$ cat src/rtl/muldiv_unit.sv
// rtl/muldiv_unit.sv - iterative RV32M multiply/divide unit for the Execute stage
// Shift-add multiply and restoring divide on operand magnitudes, UNROLL bits per cycle.
module muldiv_unit #(
  parameter int DATA_WIDTH     = 32,
  parameter int UNROLL         = 1,
  parameter int REG_ADDR_WIDTH = 5
) (
  input  logic                      clk_i,
  input  logic                      rst_i,
  input  logic                      start_i,
  input  logic [2:0]                funct3_i,
  input  logic [DATA_WIDTH-1:0]     SrcA_i,
  input  logic [DATA_WIDTH-1:0]     SrcB_i,
  input  logic [REG_ADDR_WIDTH-1:0] RdE_i,
  input  logic                      flush_i,
  output logic                      busy_o,
  output logic                      done_o,
  output logic [DATA_WIDTH-1:0]     Result_o,
  output logic [REG_ADDR_WIDTH-1:0] Rd_o,
  output logic                      stall_o
);

  localparam int W  = DATA_WIDTH;
  localparam int N  = DATA_WIDTH / UNROLL;
  localparam int CW = $clog2(N + 1);

  localparam logic [1:0] S_IDLE = 2'd0;
  localparam logic [1:0] S_CALC = 2'd1;
  localparam logic [1:0] S_FIX  = 2'd2;
  localparam logic [1:0] S_DONE = 2'd3;

  localparam logic [W-1:0] MOST_NEG = {1'b1, {(W-1){1'b0}}};

  logic [1:0]                state;
  logic [CW-1:0]             count;
  logic [2:0]                op;
  logic [REG_ADDR_WIDTH-1:0] rd_q;
  logic                      sign_a;
  logic                      sign_b;
  logic [2*W-1:0]            prod;
  logic [2*W-1:0]            mcand;
  logic [W-1:0]              mplier;
  logic [W:0]                rem;

  logic                      a_signed;
  logic                      b_signed;
  logic                      in_sa;
  logic                      in_sb;
  logic                      is_div_in;
  logic                      div_zero;
  logic                      div_ovf;
  logic [W-1:0]              a_mag;
  logic [W-1:0]              b_mag;
  logic [W-1:0]              special_res;

  // Signedness: A is signed for MUL/MULH/MULHSU/DIV/REM, B for all of those but MULHSU.
  always_comb begin
    a_signed    = ~funct3_i[0] | (funct3_i == 3'd1);
    b_signed    = a_signed & (funct3_i != 3'd2);
    in_sa       = a_signed & SrcA_i[W-1];
    in_sb       = b_signed & SrcB_i[W-1];
    a_mag       = in_sa ? -SrcA_i : SrcA_i;
    b_mag       = in_sb ? -SrcB_i : SrcB_i;
    is_div_in   = funct3_i[2];
    div_zero    = is_div_in & (SrcB_i == '0);
    div_ovf     = is_div_in & ~funct3_i[0] & (SrcA_i == MOST_NEG) & (SrcB_i == '1);
    special_res = '0;
    if (div_zero) begin
      special_res = funct3_i[1] ? SrcA_i : '1;
    end else if (div_ovf) begin
      special_res = funct3_i[1] ? '0 : MOST_NEG;
    end
  end

  logic [2*W-1:0] prod_nx;
  logic [2*W-1:0] mcand_nx;
  logic [W-1:0]   mplier_nx;
  logic [W:0]     rem_nx;

  // For divides the quotient shifts in through prod[W-1:0], which starts as the dividend.
  always_comb begin
    prod_nx   = prod;
    mcand_nx  = mcand;
    mplier_nx = mplier;
    rem_nx    = rem;
    for (int u = 0; u < UNROLL; u++) begin
      if (op[2]) begin
        rem_nx           = {rem_nx[W-1:0], prod_nx[W-1]};
        prod_nx[W-1:0]   = {prod_nx[W-2:0], 1'b0};
        if (rem_nx >= {1'b0, mplier}) begin
          rem_nx     = rem_nx - {1'b0, mplier};
          prod_nx[0] = 1'b1;
        end
      end else begin
        if (mplier_nx[0]) begin
          prod_nx = prod_nx + mcand_nx;
        end
        mcand_nx  = mcand_nx << 1;
        mplier_nx = mplier_nx >> 1;
      end
    end
  end

  logic [2*W-1:0] prod_s;
  logic [W-1:0]   quo_s;
  logic [W-1:0]   rem_s;
  logic [W-1:0]   fix_res;

  always_comb begin
    prod_s  = (sign_a ^ sign_b) ? -prod : prod;
    quo_s   = (sign_a ^ sign_b) ? -prod[W-1:0] : prod[W-1:0];
    rem_s   = sign_a ? -rem[W-1:0] : rem[W-1:0];
    fix_res = '0;
    case (op)
      3'd0:                fix_res = prod_s[W-1:0];
      3'd1, 3'd2, 3'd3:    fix_res = prod_s[2*W-1:W];
      3'd4, 3'd5:          fix_res = quo_s;
      default:             fix_res = rem_s;
    endcase
  end

  always_ff @(posedge clk_i or negedge rst_i) begin
    if (!rst_i) begin
      state    <= S_IDLE;
      count    <= '0;
      op       <= '0;
      rd_q     <= '0;
      sign_a   <= 1'b0;
      sign_b   <= 1'b0;
      prod     <= '0;
      mcand    <= '0;
      mplier   <= '0;
      rem      <= '0;
      Result_o <= '0;
      Rd_o     <= '0;
    end else if (flush_i) begin
      state <= S_IDLE;
    end else begin
      case (state)
        S_IDLE: begin
          if (start_i) begin
            op     <= funct3_i;
            rd_q   <= RdE_i;
            sign_a <= in_sa;
            sign_b <= in_sb;
            prod   <= is_div_in ? {{W{1'b0}}, a_mag} : '0;
            mcand  <= {{W{1'b0}}, a_mag};
            mplier <= b_mag;
            rem    <= '0;
            count  <= CW'(N);
            if (div_zero | div_ovf) begin
              Result_o <= special_res;
              Rd_o     <= RdE_i;
              state    <= S_DONE;
            end else begin
              state <= S_CALC;
            end
          end
        end
        S_CALC: begin
          prod   <= prod_nx;
          mcand  <= mcand_nx;
          mplier <= mplier_nx;
          rem    <= rem_nx;
          count  <= count - 1'b1;
          if (count == CW'(1)) begin
            state <= S_FIX;
          end
        end
        S_FIX: begin
          Result_o <= fix_res;
          Rd_o     <= rd_q;
          state    <= S_DONE;
        end
        default: state <= S_IDLE;
      endcase
    end
  end

  assign busy_o  = (state != S_IDLE);
  assign done_o  = (state == S_DONE);
  assign stall_o = ((state == S_IDLE) & start_i & ~flush_i) | (state == S_CALC) | (state == S_FIX);

endmodule

$ cat config.mk
export PLATFORM = asap7
export DESIGN_NAME = muldiv_unit
export DESIGN_NICKNAME = d
export VERILOG_FILES = /design/src/rtl/muldiv_unit.sv
export SDC_FILE = /design/constraint.sdc
export NUM_CORES = 1
export LEC_CHECK = 0
export BUFFER_PORTS_ARGS = -buffer_cell BUFx2_ASAP7_75t_R
export CAP_MARGIN = 20
export CORE_UTILIZATION = 47
export CORNER = BC
export CTS_CLUSTER_DIAMETER = 40
export DETAILED_ROUTE_END_ITERATION = 7
export GPL_TIMING_DRIVEN = 0
export PLACE_DENSITY = 0.68
export SETUP_SLACK_MARGIN = 30.0
export SYNTH_ARGS = -nofsm -noshare
export SYNTH_HDL_FRONTEND = slang
export SYNTH_SLANG_ARGS = --single-unit
$ cat constraint.sdc
# times in ps, capacitances in fF
create_clock -name clk_i -period 330 [get_ports clk_i]
set_input_delay 16.5 -clock clk_i [delete_from_list [all_inputs] [get_ports clk_i]]
set_output_delay 16.5 -clock clk_i [all_outputs]
set_load 10 [all_outputs]
==> results of run 1 <==
[final cells by class]
| class | count | area share |
|---|---|---|
| inverter | 184 | 0.0185 |
| multi-input combinational | 2266 | 0.579 |
| tie | 247 | 0.0238 |
| clock buffer | 20 | 0.0123 |
| timing repair buffer | 461 | 0.0876 |
| clock inverter | 9 | 0.00282 |
| sequential | 247 | 0.206 |
| buffer | 268 | 0.0537 |
| tap | 263 | 0.0169 |
[kinds of logic (layout without fill, tap and decap cells)]
| kind of cell | count (synthesis) | after routing | share of synthesized area |
|---|---|---|---|
| AO/OA/AOI/OAI | 1025 | 1025 | 0.310 |
| AND/OR/NAND/NOR | 833 | 834 | 0.203 |
| buffers and inverters | 452 | 942 | 0.0746 |
| XOR/XNOR | 345 | 345 | 0.145 |
| flip-flops | 247 | 247 | 0.245 |
| adder cells (fa/ha/maj) | 62 | 62 | 0.0217 |
| other | 1 | 247 | 0.000115 |
[state kept, by name, indices dropped and copies added (netlist names)]
register,count
state,2
count,6
sign_b,1
sign_a,1
mcand,64
prod,64
Result_o,32
op,3
Rd_o,5
mplier,32
rd_q,5
rem,32
[layout by cell type, fill, tap and decap left out, drive strengths merged, types with 118 or more instances in the layout]
| cell type | Yosys | routed |
|---|---|---|
| INV | 184 | 191 |
| TIEHI | 1 | 247 |
| BUF | 268 | 749 |
| NAND2 | 144 | 144 |
| AO21 | 265 | 265 |
| OA211 | 118 | 118 |
| OA21 | 193 | 193 |
| DFFASRHQN | 247 | 247 |
| XNOR2 | 228 | 228 |
| AND2 | 162 | 162 |
[metal layers]
layer  vias to the layer above  wire length (um)  GRT usage
M7                           -                 0          0
M6                           0                 6          0
M4                         353              2160     0.0665
M1                       11800                 -          -
M3                        3303              6230      0.326
M5                           8               489     0.0397
M2                       19100              4070      0.350
[timing repair]
item / in CTS / in global routing
resized for setup: 189 / 60
setup buffers: 151 / 55
hold buffers: 131 / 0
hold endpoints to repair: 210 / 0
pin swaps: 134 / 120
endpoints found under the setup margin: 125 / 106
gates cloned: 6 / 0
[cell usage after synthesis, types with 3 or more instances]
| cell | number |
|---|---|
| OAI22x1 | 38 |
| DFFASRHQNx1 | 247 |
| BUFx2 | 238 |
| AO32x1 | 45 |
| OAI21x1 | 110 |
| NOR2x2 | 3 |
| BUFx3 | 22 |
| OA22x2 | 19 |
| AO211x2 | 10 |
| AND4x1 | 95 |
| OR2x2 | 86 |
| NAND3x1 | 20 |
| AO21x1 | 265 |
| AO31x2 | 3 |
| AND2x2 | 161 |
| AOI211x1 | 9 |
| AOI21x1 | 86 |
| XNOR2x2 | 225 |
| OR3x1 | 116 |
| INVx2 | 3 |
| OR4x1 | 27 |
| AO222x2 | 18 |
| AND3x1 | 89 |
| AO221x1 | 47 |
| INVx1 | 181 |
| OR5x1 | 7 |
| NOR3x1 | 3 |
| XOR2x2 | 116 |
| AO22x1 | 19 |
| XNOR2x1 | 3 |
| NOR2x1 | 54 |
| AND5x1 | 26 |
| AOI221x1 | 6 |
| MAJx2 | 60 |
| OA222x2 | 17 |
| OA21x2 | 193 |
| NAND2x1 | 144 |
| OA31x2 | 6 |
| OA211x2 | 118 |
| BUFx6f | 6 |
| AOI22x1 | 13 |
[final timing paths]
path	slack, ps	from	endpoint
worst max-delay path	2	prod[0]	prod[62]
worst min-delay path	4	SrcA_i[24]	Result_o[24]
worst max register to register	2	prod[0]	prod[62]
worst min register to register	39	Rd_o[4]	Rd_o[4]
max in group asynchronous	135	rst_i	mplier[16]
min in group asynchronous	8	rst_i	mcand[36]
[through the flow]
step	hold slack (ps)	utilization	std cells	TNS (ps)
2_1_floorplan	-0.403	-	3211	0
3_3_place_gp	27.4	0.508	3589	-6365
3_5_place_dp	25.9	0.509	3593	-261
4_1_cts	0.212	0.555	3910	0
5_1_grt	1.75	0.564	3965	-2.23
6_report	3.58	0.564	3965	0
[power by group]
group          switching (W)  internal, W  leakage, nW  total (W)
Combinational        0.00391      0.00390          266    0.00781
Sequential          0.000268      0.00143         27.4    0.00170
Clock               0.000480     0.000496         6.22   0.000975
Total                0.00466      0.00583          300     0.0105
[tightest hold or removal path: cells and delay by family]
kind            cells  cell delay, ps
compound gates      3              51
buf+inv             1              17
==> flow_metrics.env, run 1 <==
export IMPL_crit_path_top_delay_cell="DFFASRHQNx1"
export IMPL_worst_slew_pin_slew_ps=179
export IMPL_grt_pass1_wl_mm=18.2
export IMPL_cp_depth=14
export IMPL_syn_inst=2965
export IMPL_n_fill_cell=4144
export IMPL_clock_latency_ps=70
export IMPL_cp_required_ps=383
export IMPL_rows=105
export IMPL_clk_pin_slew_ps=16
export IMPL_finClkSkew_ps=7.67
export IMPL_start_util=0.473
export IMPL_layout_drive_gt1_share=0.505
export IMPL_synth_seq_cells=247
export IMPL_wl_mm=12.9
export IMPL_cap_violations=0
export IMPL_drc_errors=0
export IMPL_yosysTopAreaCellShare=0.245
export IMPL_dp_slack_ps=-19.9
export IMPL_htree_levels=1
export IMPL_leakage_nw=300
export IMPL_finalHoldViolCount=0
export IMPL_start_kind="register"
export IMPL_syn_area_um2=381
export IMPL_wire_per_inst_um=3.27
export IMPL_diodes=0
export IMPL_rsz0062_at_grt="true"
export IMPL_cellPowerDensity_mw_per_mm2=23100
export IMPL_synth_cell_types=50
export IMPL_power_w=0.0105
export IMPL_fp_dieH_um=30.5
export IMPL_finalWorstPathRequiredPeriod_ps=328
export IMPL_cts_root_buf="BUFx8"
export IMPL_critPathCaptureType="register"
export IMPL_r2r_cells=14
export IMPL_cpPeakStageDelay_ps=42
export IMPL_ys_warn_count=1
export IMPL_vdd_ir_drop_max_uv=8570
export IMPL_multi_input_area_um2=263
export IMPL_async_flop_share=1.00
export IMPL_worst_slew_margin_rel=0.440
export IMPL_timing_final_crit_share=0.993
export IMPL_seqCellArea_um2=93.6
export IMPL_gp_congestion=0.672
export IMPL_die_area_um2=930
export IMPL_path_cells="BUFx6f > NOR2x2 > FAx1 > OA21x2 > OAI22x1 > AO21x1 > AO211x2 > AO221x2 > AO21x2 > AO221x2 > BUFx3 > AO211x2 > OA21x2 > OAI21x1"
export IMPL_cts_sinks=247
export IMPL_grt_pass1_vias=29800
export IMPL_setup_viol_count_final=0
export IMPL_synth_avg_cell_area_um2=0.129
export IMPL_synth_top_area_cell="DFFASRHQNx1"
export IMPL_cts_tree="done"
export IMPL_ant_nets=0
export IMPL_hpwl_mm=9.83
export IMPL_cts_buffers=17
export IMPL_crit_buf_inv=2
export IMPL_areaGrowthSynthToFinish_pct=19.2
export IMPL_arrival_ps=380
export IMPL_vias=34600
export IMPL_slew_violations=0
export IMPL_fin_nets=3770
export IMPL_die_w_um=30.5
export IMPL_hp_class="input pin to register"
export IMPL_timing_final_ws_setup_ps=2.39
export IMPL_grt_max_degree=66
export IMPL_worstPathMaxFanout=4
export IMPL_synthFlopType="DFFASRHQNx1"
export IMPL_critPathKind="register to register"
export IMPL_fmax_ghz=3.05
export IMPL_drt_iter0_markers=929
export IMPL_clockBufferDepth=3
export IMPL_drt_pass1_iter_count=4
export IMPL_ys_seq_area_frac=0.245
export IMPL_overflow=0
export IMPL_status="finished clean"
export IMPL_post_drt_via_cell_ratio=8.73
export IMPL_hold_depth=4
export IMPL_stdcell_area_um2=455
export IMPL_io_buffers=115
export IMPL_ys_top_cells_by_area="DFFASRHQNx1 (25%), XNOR2x2 (9.5%), AO21x1 (6.1%), OA21x2 (5.2%), XOR2x2 (4.9%)"
export IMPL_cp_top_family="compound AO/OA/AOI/OAI gates"
export IMPL_grt_use_total=0.160
export IMPL_place_area_um2=411
export IMPL_io_pins=116
export IMPL_core_area_um2=807
Note: power is estimated with default switching activity, not from simulation.
==> run 2, diff against run 1 <==
Settings changed: RECOVER_POWER set to 25.
==> run 2 against run 1 <==
  * Critical path depth fell by 3
  * Worst hold slack got worse by 0.37 ps
  * Sequential power barely moved
  * Flip-flop and latch count did not move
  * Clock power barely moved
  * Power barely moved
  * Routed wire length rose by 0.19%
  * Critical path type unchanged
  * Critical endpoint unchanged
  * Largest power group unchanged
==> flow_metrics.env, run 2 (synthesis gave the netlist of run 1 again) <==
export IMPL_io_buffers=115
export IMPL_cts_tree="done"
export IMPL_rows=105
export IMPL_ant_nets=0
export IMPL_fmax_ghz=3.06
export IMPL_clock_latency_ps=70
export IMPL_hpwl_mm=9.83
export IMPL_cellPowerDensity_mw_per_mm2=23100
export IMPL_gp_congestion=0.672
export IMPL_htree_levels=1
export IMPL_setup_viol_count_final=0
export IMPL_finalHoldViolCount=0
export IMPL_reg2reg_to="prod[62]"
export IMPL_cts_buffers=17
export IMPL_drt_iter0_markers=861
export IMPL_clockBufferDepth=3
export IMPL_finClkSkew_ps=7.28
export IMPL_dp_slack_ps=-19.9
export IMPL_io_pins=116
export IMPL_leakage_nw=299
export IMPL_worstPathMaxFanout=7
export IMPL_vdd_ir_drop_max_uv=8580
export IMPL_cp_required_ps=391
export IMPL_arrival_ps=388
export IMPL_timing_final_ws_setup_ps=2.90
export IMPL_clk_pin_slew_ps=14
export IMPL_drc_errors=0
export IMPL_diodes=0
export IMPL_post_drt_via_cell_ratio=8.80
export IMPL_start_kind="register"
export IMPL_slew_violations=0
export IMPL_rsz0062_at_grt="true"
export IMPL_layout_drive_gt1_share=0.505
export IMPL_worst_slew_pin_slew_ps=262
export IMPL_fp_dieH_um=30.5
export IMPL_grt_max_degree=66
export IMPL_cap_violations=0
export IMPL_grt_pass1_wl_mm=18.2
export IMPL_core_area_um2=807
export IMPL_final_common_cell="BUFx2"
export IMPL_wl_mm=13.0
export IMPL_worst_slew_margin_rel=0.181
export IMPL_startpoint="mcand[14]"
export IMPL_holdWs_ps=3.22
export IMPL_die_w_um=30.5
export IMPL_hp_class="input pin to async pin"
export IMPL_areaGrowthSynthToFinish_pct=19.1
export IMPL_timing_final_crit_share=0.991
export IMPL_wire_per_inst_um=3.27
export IMPL_r2r_slack_ps=3
export IMPL_r2r_start="mcand[14]"
export IMPL_fin_nets=3770
export IMPL_critPathCaptureType="register"
export IMPL_die_area_um2=930
export IMPL_top_regs="mcand (64), prod (64)"
export IMPL_r2r_cells=11
export IMPL_power_w=0.0105
export IMPL_drt_pass1_iter_count=4
export IMPL_start_util=0.473
export IMPL_critPathKind="register to register"
export IMPL_cts_sinks=247
export IMPL_status="finished clean"
export IMPL_grt_pass1_vias=29800
export IMPL_finalWorstPathRequiredPeriod_ps=327
export IMPL_vias=34900
export IMPL_grt_use_total=0.160
export IMPL_overflow=0
export IMPL_cts_root_buf="BUFx8"
export IMPL_final_cell_mix="BUFx2 (421), AO21x1 (258), DFFASRHQNx1 (247), TIEHIx1 (247), XNOR2x2 (225)"
-- run 2: routing by layer --
| layer | vias to the layer above | global-route usage | part of all wire | wire length [um] |
|---|---|---|---|---|
| M1 | 11800 | - | - | - |
| M2 | 19200 | 0.350 | 0.31 | 4050 |
| M3 | 3450 | 0.326 | 0.48 | 6220 |
| M4 | 353 | 0.0665 | 0.17 | 2200 |
| M5 | 4 | 0.0397 | 0.038 | 496 |
| M6 | 0 | 0 | 0.00015 | 2 |
| M7 | - | 0 | 0 | 0 |
-- run 2: metrics by stage --
step | util | TNS (ps) | instances | cell area [um^2]
after floorplan | - | 0 | 3211 | 394
after global placement | 0.508 | -6365 | 3589 | 410
after detailed placement | 0.509 | -261 | 3593 | 411
after CTS | 0.555 | 0 | 3910 | 447
after global routing | 0.563 | -2.23 | 3965 | 454
final | 0.563 | 0 | 3965 | 454
-- run 2: worst max path at each step --
stage / end / slack (ps) / cells after the start
after floorplan: rem[27] / 22 / 12
after global placement: mplier[16] / -57 / 1
after detailed placement: prod[58] / -20 / 11
after CTS: prod[58] / 3 / 12
after global routing: rem[30] / -2 / 14
final: prod[62] / 3 / 11
-- run 2: area by class of cell --
class | count | area [um^2]
buffer | 268 | 24.4
clock buffer | 20 | 5.60
clock inverter | 9 | 1.28
fill | 4149 | 352
inverter | 184 | 8.41
multi-input combinational | 2266 | 263
sequential | 247 | 93.6
tap | 263 | 7.67
tie | 247 | 10.8
timing repair buffer | 461 | 39.4
-- run 2: repair_timing --
| action | CTS | global route |
|---|---|---|
| gates cloned | 6 | 0 |
| resized for setup | 189 | 60 |
| pin swaps | 134 | 120 |
| setup endpoints to repair | 125 | 106 |
| hold buffers | 131 | 0 |
| endpoints found under the hold margin | 210 | 0 |
| setup buffers | 151 | 55 |
-- run 2: worst max-delay path, stage by stage (launching register included) --
cell         delay, ps
DFFASRHQNx1         53
XOR2x2              37
AND4x2              35
AND3x1              20
AO211x2             26
AO221x2             29
AO21x2              23
AO221x2             27
BUFx3               15
AO211x2             20
OA21x2              17
OAI21x1              8
-- run 2: where the power goes --
part / internal, W / switching (W)
sequential: 0.00143 / 0.000269
clock: 0.000496 / 0.000480
combinational: 0.00390 / 0.00392
==> run 3, diff against run 2 <==
Settings changed: BUFFER_PORTS_ARGS -buffer_cell BUFx2_ASAP7_75t_R to unset, DONT_BUFFER_PORTS set to 1, PLACE_DENSITY 0.68 to 0.67.
==> run 3 against run 2 <==
  * The run now ends with negative hold slack, max-slew violations, negative setup slack unresolved
  * Flip-flop and latch count did not move
  * Utilization increased by 0.44 points
  * Global-route usage grew 0.41 points
  * Non-clock buffer count is 33 higher
  * Largest power group unchanged
  * Maximum frequency is 1.1% lower
  * Die area is the same
==> flow_metrics.env, run 3 (synthesis gave the netlist of run 1 again) <==
export IMPL_drc_errors=0
export IMPL_final_common_cell="BUFx2"
export IMPL_use_m3=0.339
export IMPL_postLayoutCoreUtil=0.568
export IMPL_m3_wirelength_mm=6.44
export IMPL_path_cells="BUFx6f > BUFx6f > BUFx6f > OA211x2 > AO221x1 > OR3x1 > AOI21x1 > OA211x2 > OA21x2 > BUFx6f > NOR2x2 > BUFx6f > OR4x1 > AO32x1"
export IMPL_finClkSkew_ps=9.44
export IMPL_hp_class="input pin to register"
export IMPL_holdWs_ps=-0.0919
export IMPL_rows=105
export IMPL_drt_iter0_markers=949
export IMPL_cts_sinks=247
export IMPL_slew_violations=34
export IMPL_p_clk_frac=0.096
export IMPL_finalHoldViolCount=1
export IMPL_timing_final_crit_share=1.00
export IMPL_critPathCaptureType="register"
export IMPL_gp_congestion=0.668
export IMPL_grt_pass1_vias=29900
export IMPL_wl_mm=13.3
export IMPL_grt_max_degree=157
export IMPL_cp_top_family="compound AO/OA/AOI/OAI gates"
export IMPL_core_area_um2=807
export IMPL_power_switching_w=0.00466
export IMPL_grt_pass1_wl_mm=18.8
export IMPL_cpPeakStageDelay_ps=43
export IMPL_start_kind="register"
export IMPL_areaGrowthSynthToFinish_pct=20.0
export IMPL_clockBufferDepth=3
export IMPL_top_regs="mcand (64), prod (64)"
export IMPL_grt_use_total=0.165
export IMPL_final_cell_mix="BUFx2 (414), AO21x1 (259), DFFASRHQNx1 (247), TIEHIx1 (247), BUFx3 (240)"
export IMPL_worst_slew_margin_rel=-0.0392
export IMPL_p_int_w=0.00595
export IMPL_post_drt_via_cell_ratio=8.86
export IMPL_start_util=0.473
export IMPL_cts_root_buf="BUFx8"
export IMPL_layout_drive_gt1_share=0.508
export IMPL_diodes=0
export IMPL_n_fill_cell=4129
export IMPL_htree_levels=1
export IMPL_setup_viol_count_final=3
export IMPL_combinationalPowerShare=0.743
export IMPL_drt_pass1_iter_count=5
export IMPL_m4_usage=0.0534
export IMPL_wl_m2_mm=4.10
export IMPL_timing_final_ws_setup_ps=-0.730
export IMPL_leakage_nw=304
export IMPL_fmax_ghz=3.02
export IMPL_ant_nets=0
export IMPL_path_common_cell="BUFx6f"
export IMPL_route_m4_wl_mm=2.21
export IMPL_cp_required_ps=389
export IMPL_fp_dieH_um=30.5
export IMPL_overflow=0
export IMPL_crit_buf_inv=5
export IMPL_worst_slew_pin_slew_ps=333
export IMPL_hpwl_mm=9.81
export IMPL_worstPathMaxFanout=6
export IMPL_cts_tree="done"
export IMPL_status="complete, but fails checks"
export IMPL_wire_per_inst_um=3.33
export IMPL_die_area_um2=930
export IMPL_dp_cells=3475
export IMPL_finalWorstPathRequiredPeriod_ps=331
export IMPL_clk_pin_slew_ps=20
export IMPL_die_w_um=30.5
export IMPL_switching_share=0.439
export IMPL_vdd_ir_drop_max_uv=8430
export IMPL_io_pins=116
export IMPL_crit_path_top_delay_cell="DFFASRHQNx1"
export IMPL_vias=35400
export IMPL_cap_violations=0
export IMPL_io_buffers=0
export IMPL_rsz0062_at_grt="true"
export IMPL_m2_usage=0.370
export IMPL_clock_latency_ps=71
export IMPL_dp_slack_ps=-20.5
export IMPL_fin_nets=3803
export IMPL_cts_buffers=17
export IMPL_final_cells=3997
export IMPL_p_seq_frac=0.161
export IMPL_cellPowerDensity_mw_per_mm2=23200
export IMPL_busiest_layer="M2"
export IMPL_arrival_ps=390
export IMPL_critPathKind="register to register"
export IMPL_violations="negative hold slack, max-slew violations, negative setup slack"
==> run 3: cell types whose count changed in the layout (fill, tap and decap cells not counted), sizes merged <==
cell,delta
BUF,+37
INV,-3
CKINVDC,-2
==> run 3: power by group through the flow <==
stage,Sequential (W),Combinational [W],Clock [W]
floorplan,0.00169,0.00571,0
global route,0.00172,0.00801,0.00105
global placement,0.00173,0.00646,0
finish,0.00171,0.00789,0.00102
detailed placement,0.00174,0.00651,0
CTS,0.00170,0.00741,0.00101
==> run 3: layout make-up <==
type,instances,area (um^2),share of cell area
inverters,184,8.34,0.0182
tie cells,247,10.8,0.0236
clock buffers,24,6.47,0.0141
well taps,263,7.67,0.0167
repair buffers,494,42.8,0.0935
flip-flops and latches,247,93.6,0.204
clock inverters,4,0.379,0.000828
multi-input cells,2266,263,0.575
plain buffers,268,24.6,0.0538
==> run 3: worst min-delay path, stage by stage <==
cell	delay, ps
OR4x1	11
AND2x2	15
XNOR2x2	18
OA222x2	18
AOI21x1	6
==> run 3: timing repair <==
action                     CTS  global route
hold endpoints to repair   293             0
setup endpoints to repair  117           114
gates cloned                 6             0
pin swaps                  160           108
hold buffers               243             0
setup buffers              177            67
==> run 3: path summary, 6_finish.rpt <==
kind | from | to | slack, ps | depth (start not counted)
max in group asynchronous | rst_i | mplier[11] | 153 | 6
hold reg to reg | Rd_o[2] | Rd_o[2] | 39 | 1
min in group asynchronous | rst_i | prod[35] | 26 | 5
setup reg to reg | prod[31] | rem[27] | -0.7 | 14
hold / removal | SrcA_i[23] | prod[25] | -0.09 | 5
setup / recovery | prod[31] | rem[27] | -0.7 | 14
==> run 3: metrics by stage <==
stage	hold WS, ps	setup TNS (ps)	area (um^2)	power, W
2_1_floorplan	-0.403	0	394	0.00740
3_5_place_dp	8.51	-308	402	0.00825
3_3_place_gp	11.5	-293	401	0.00819
6_report	-0.0919	-1.50	458	0.0106
4_1_cts	0.102	0	450	0.0101
5_1_grt	0.343	-11.7	458	0.0108
==> run 3: routing by layer <==
metal | vias to the layer above | share of wire
M1 | 11900 | -
M2 | 19500 | 0.31
M3 | 3588 | 0.48
M4 | 429 | 0.17
M5 | 15 | 0.039
M6 | 4 | 0.00083
M7 | - | 0.00038
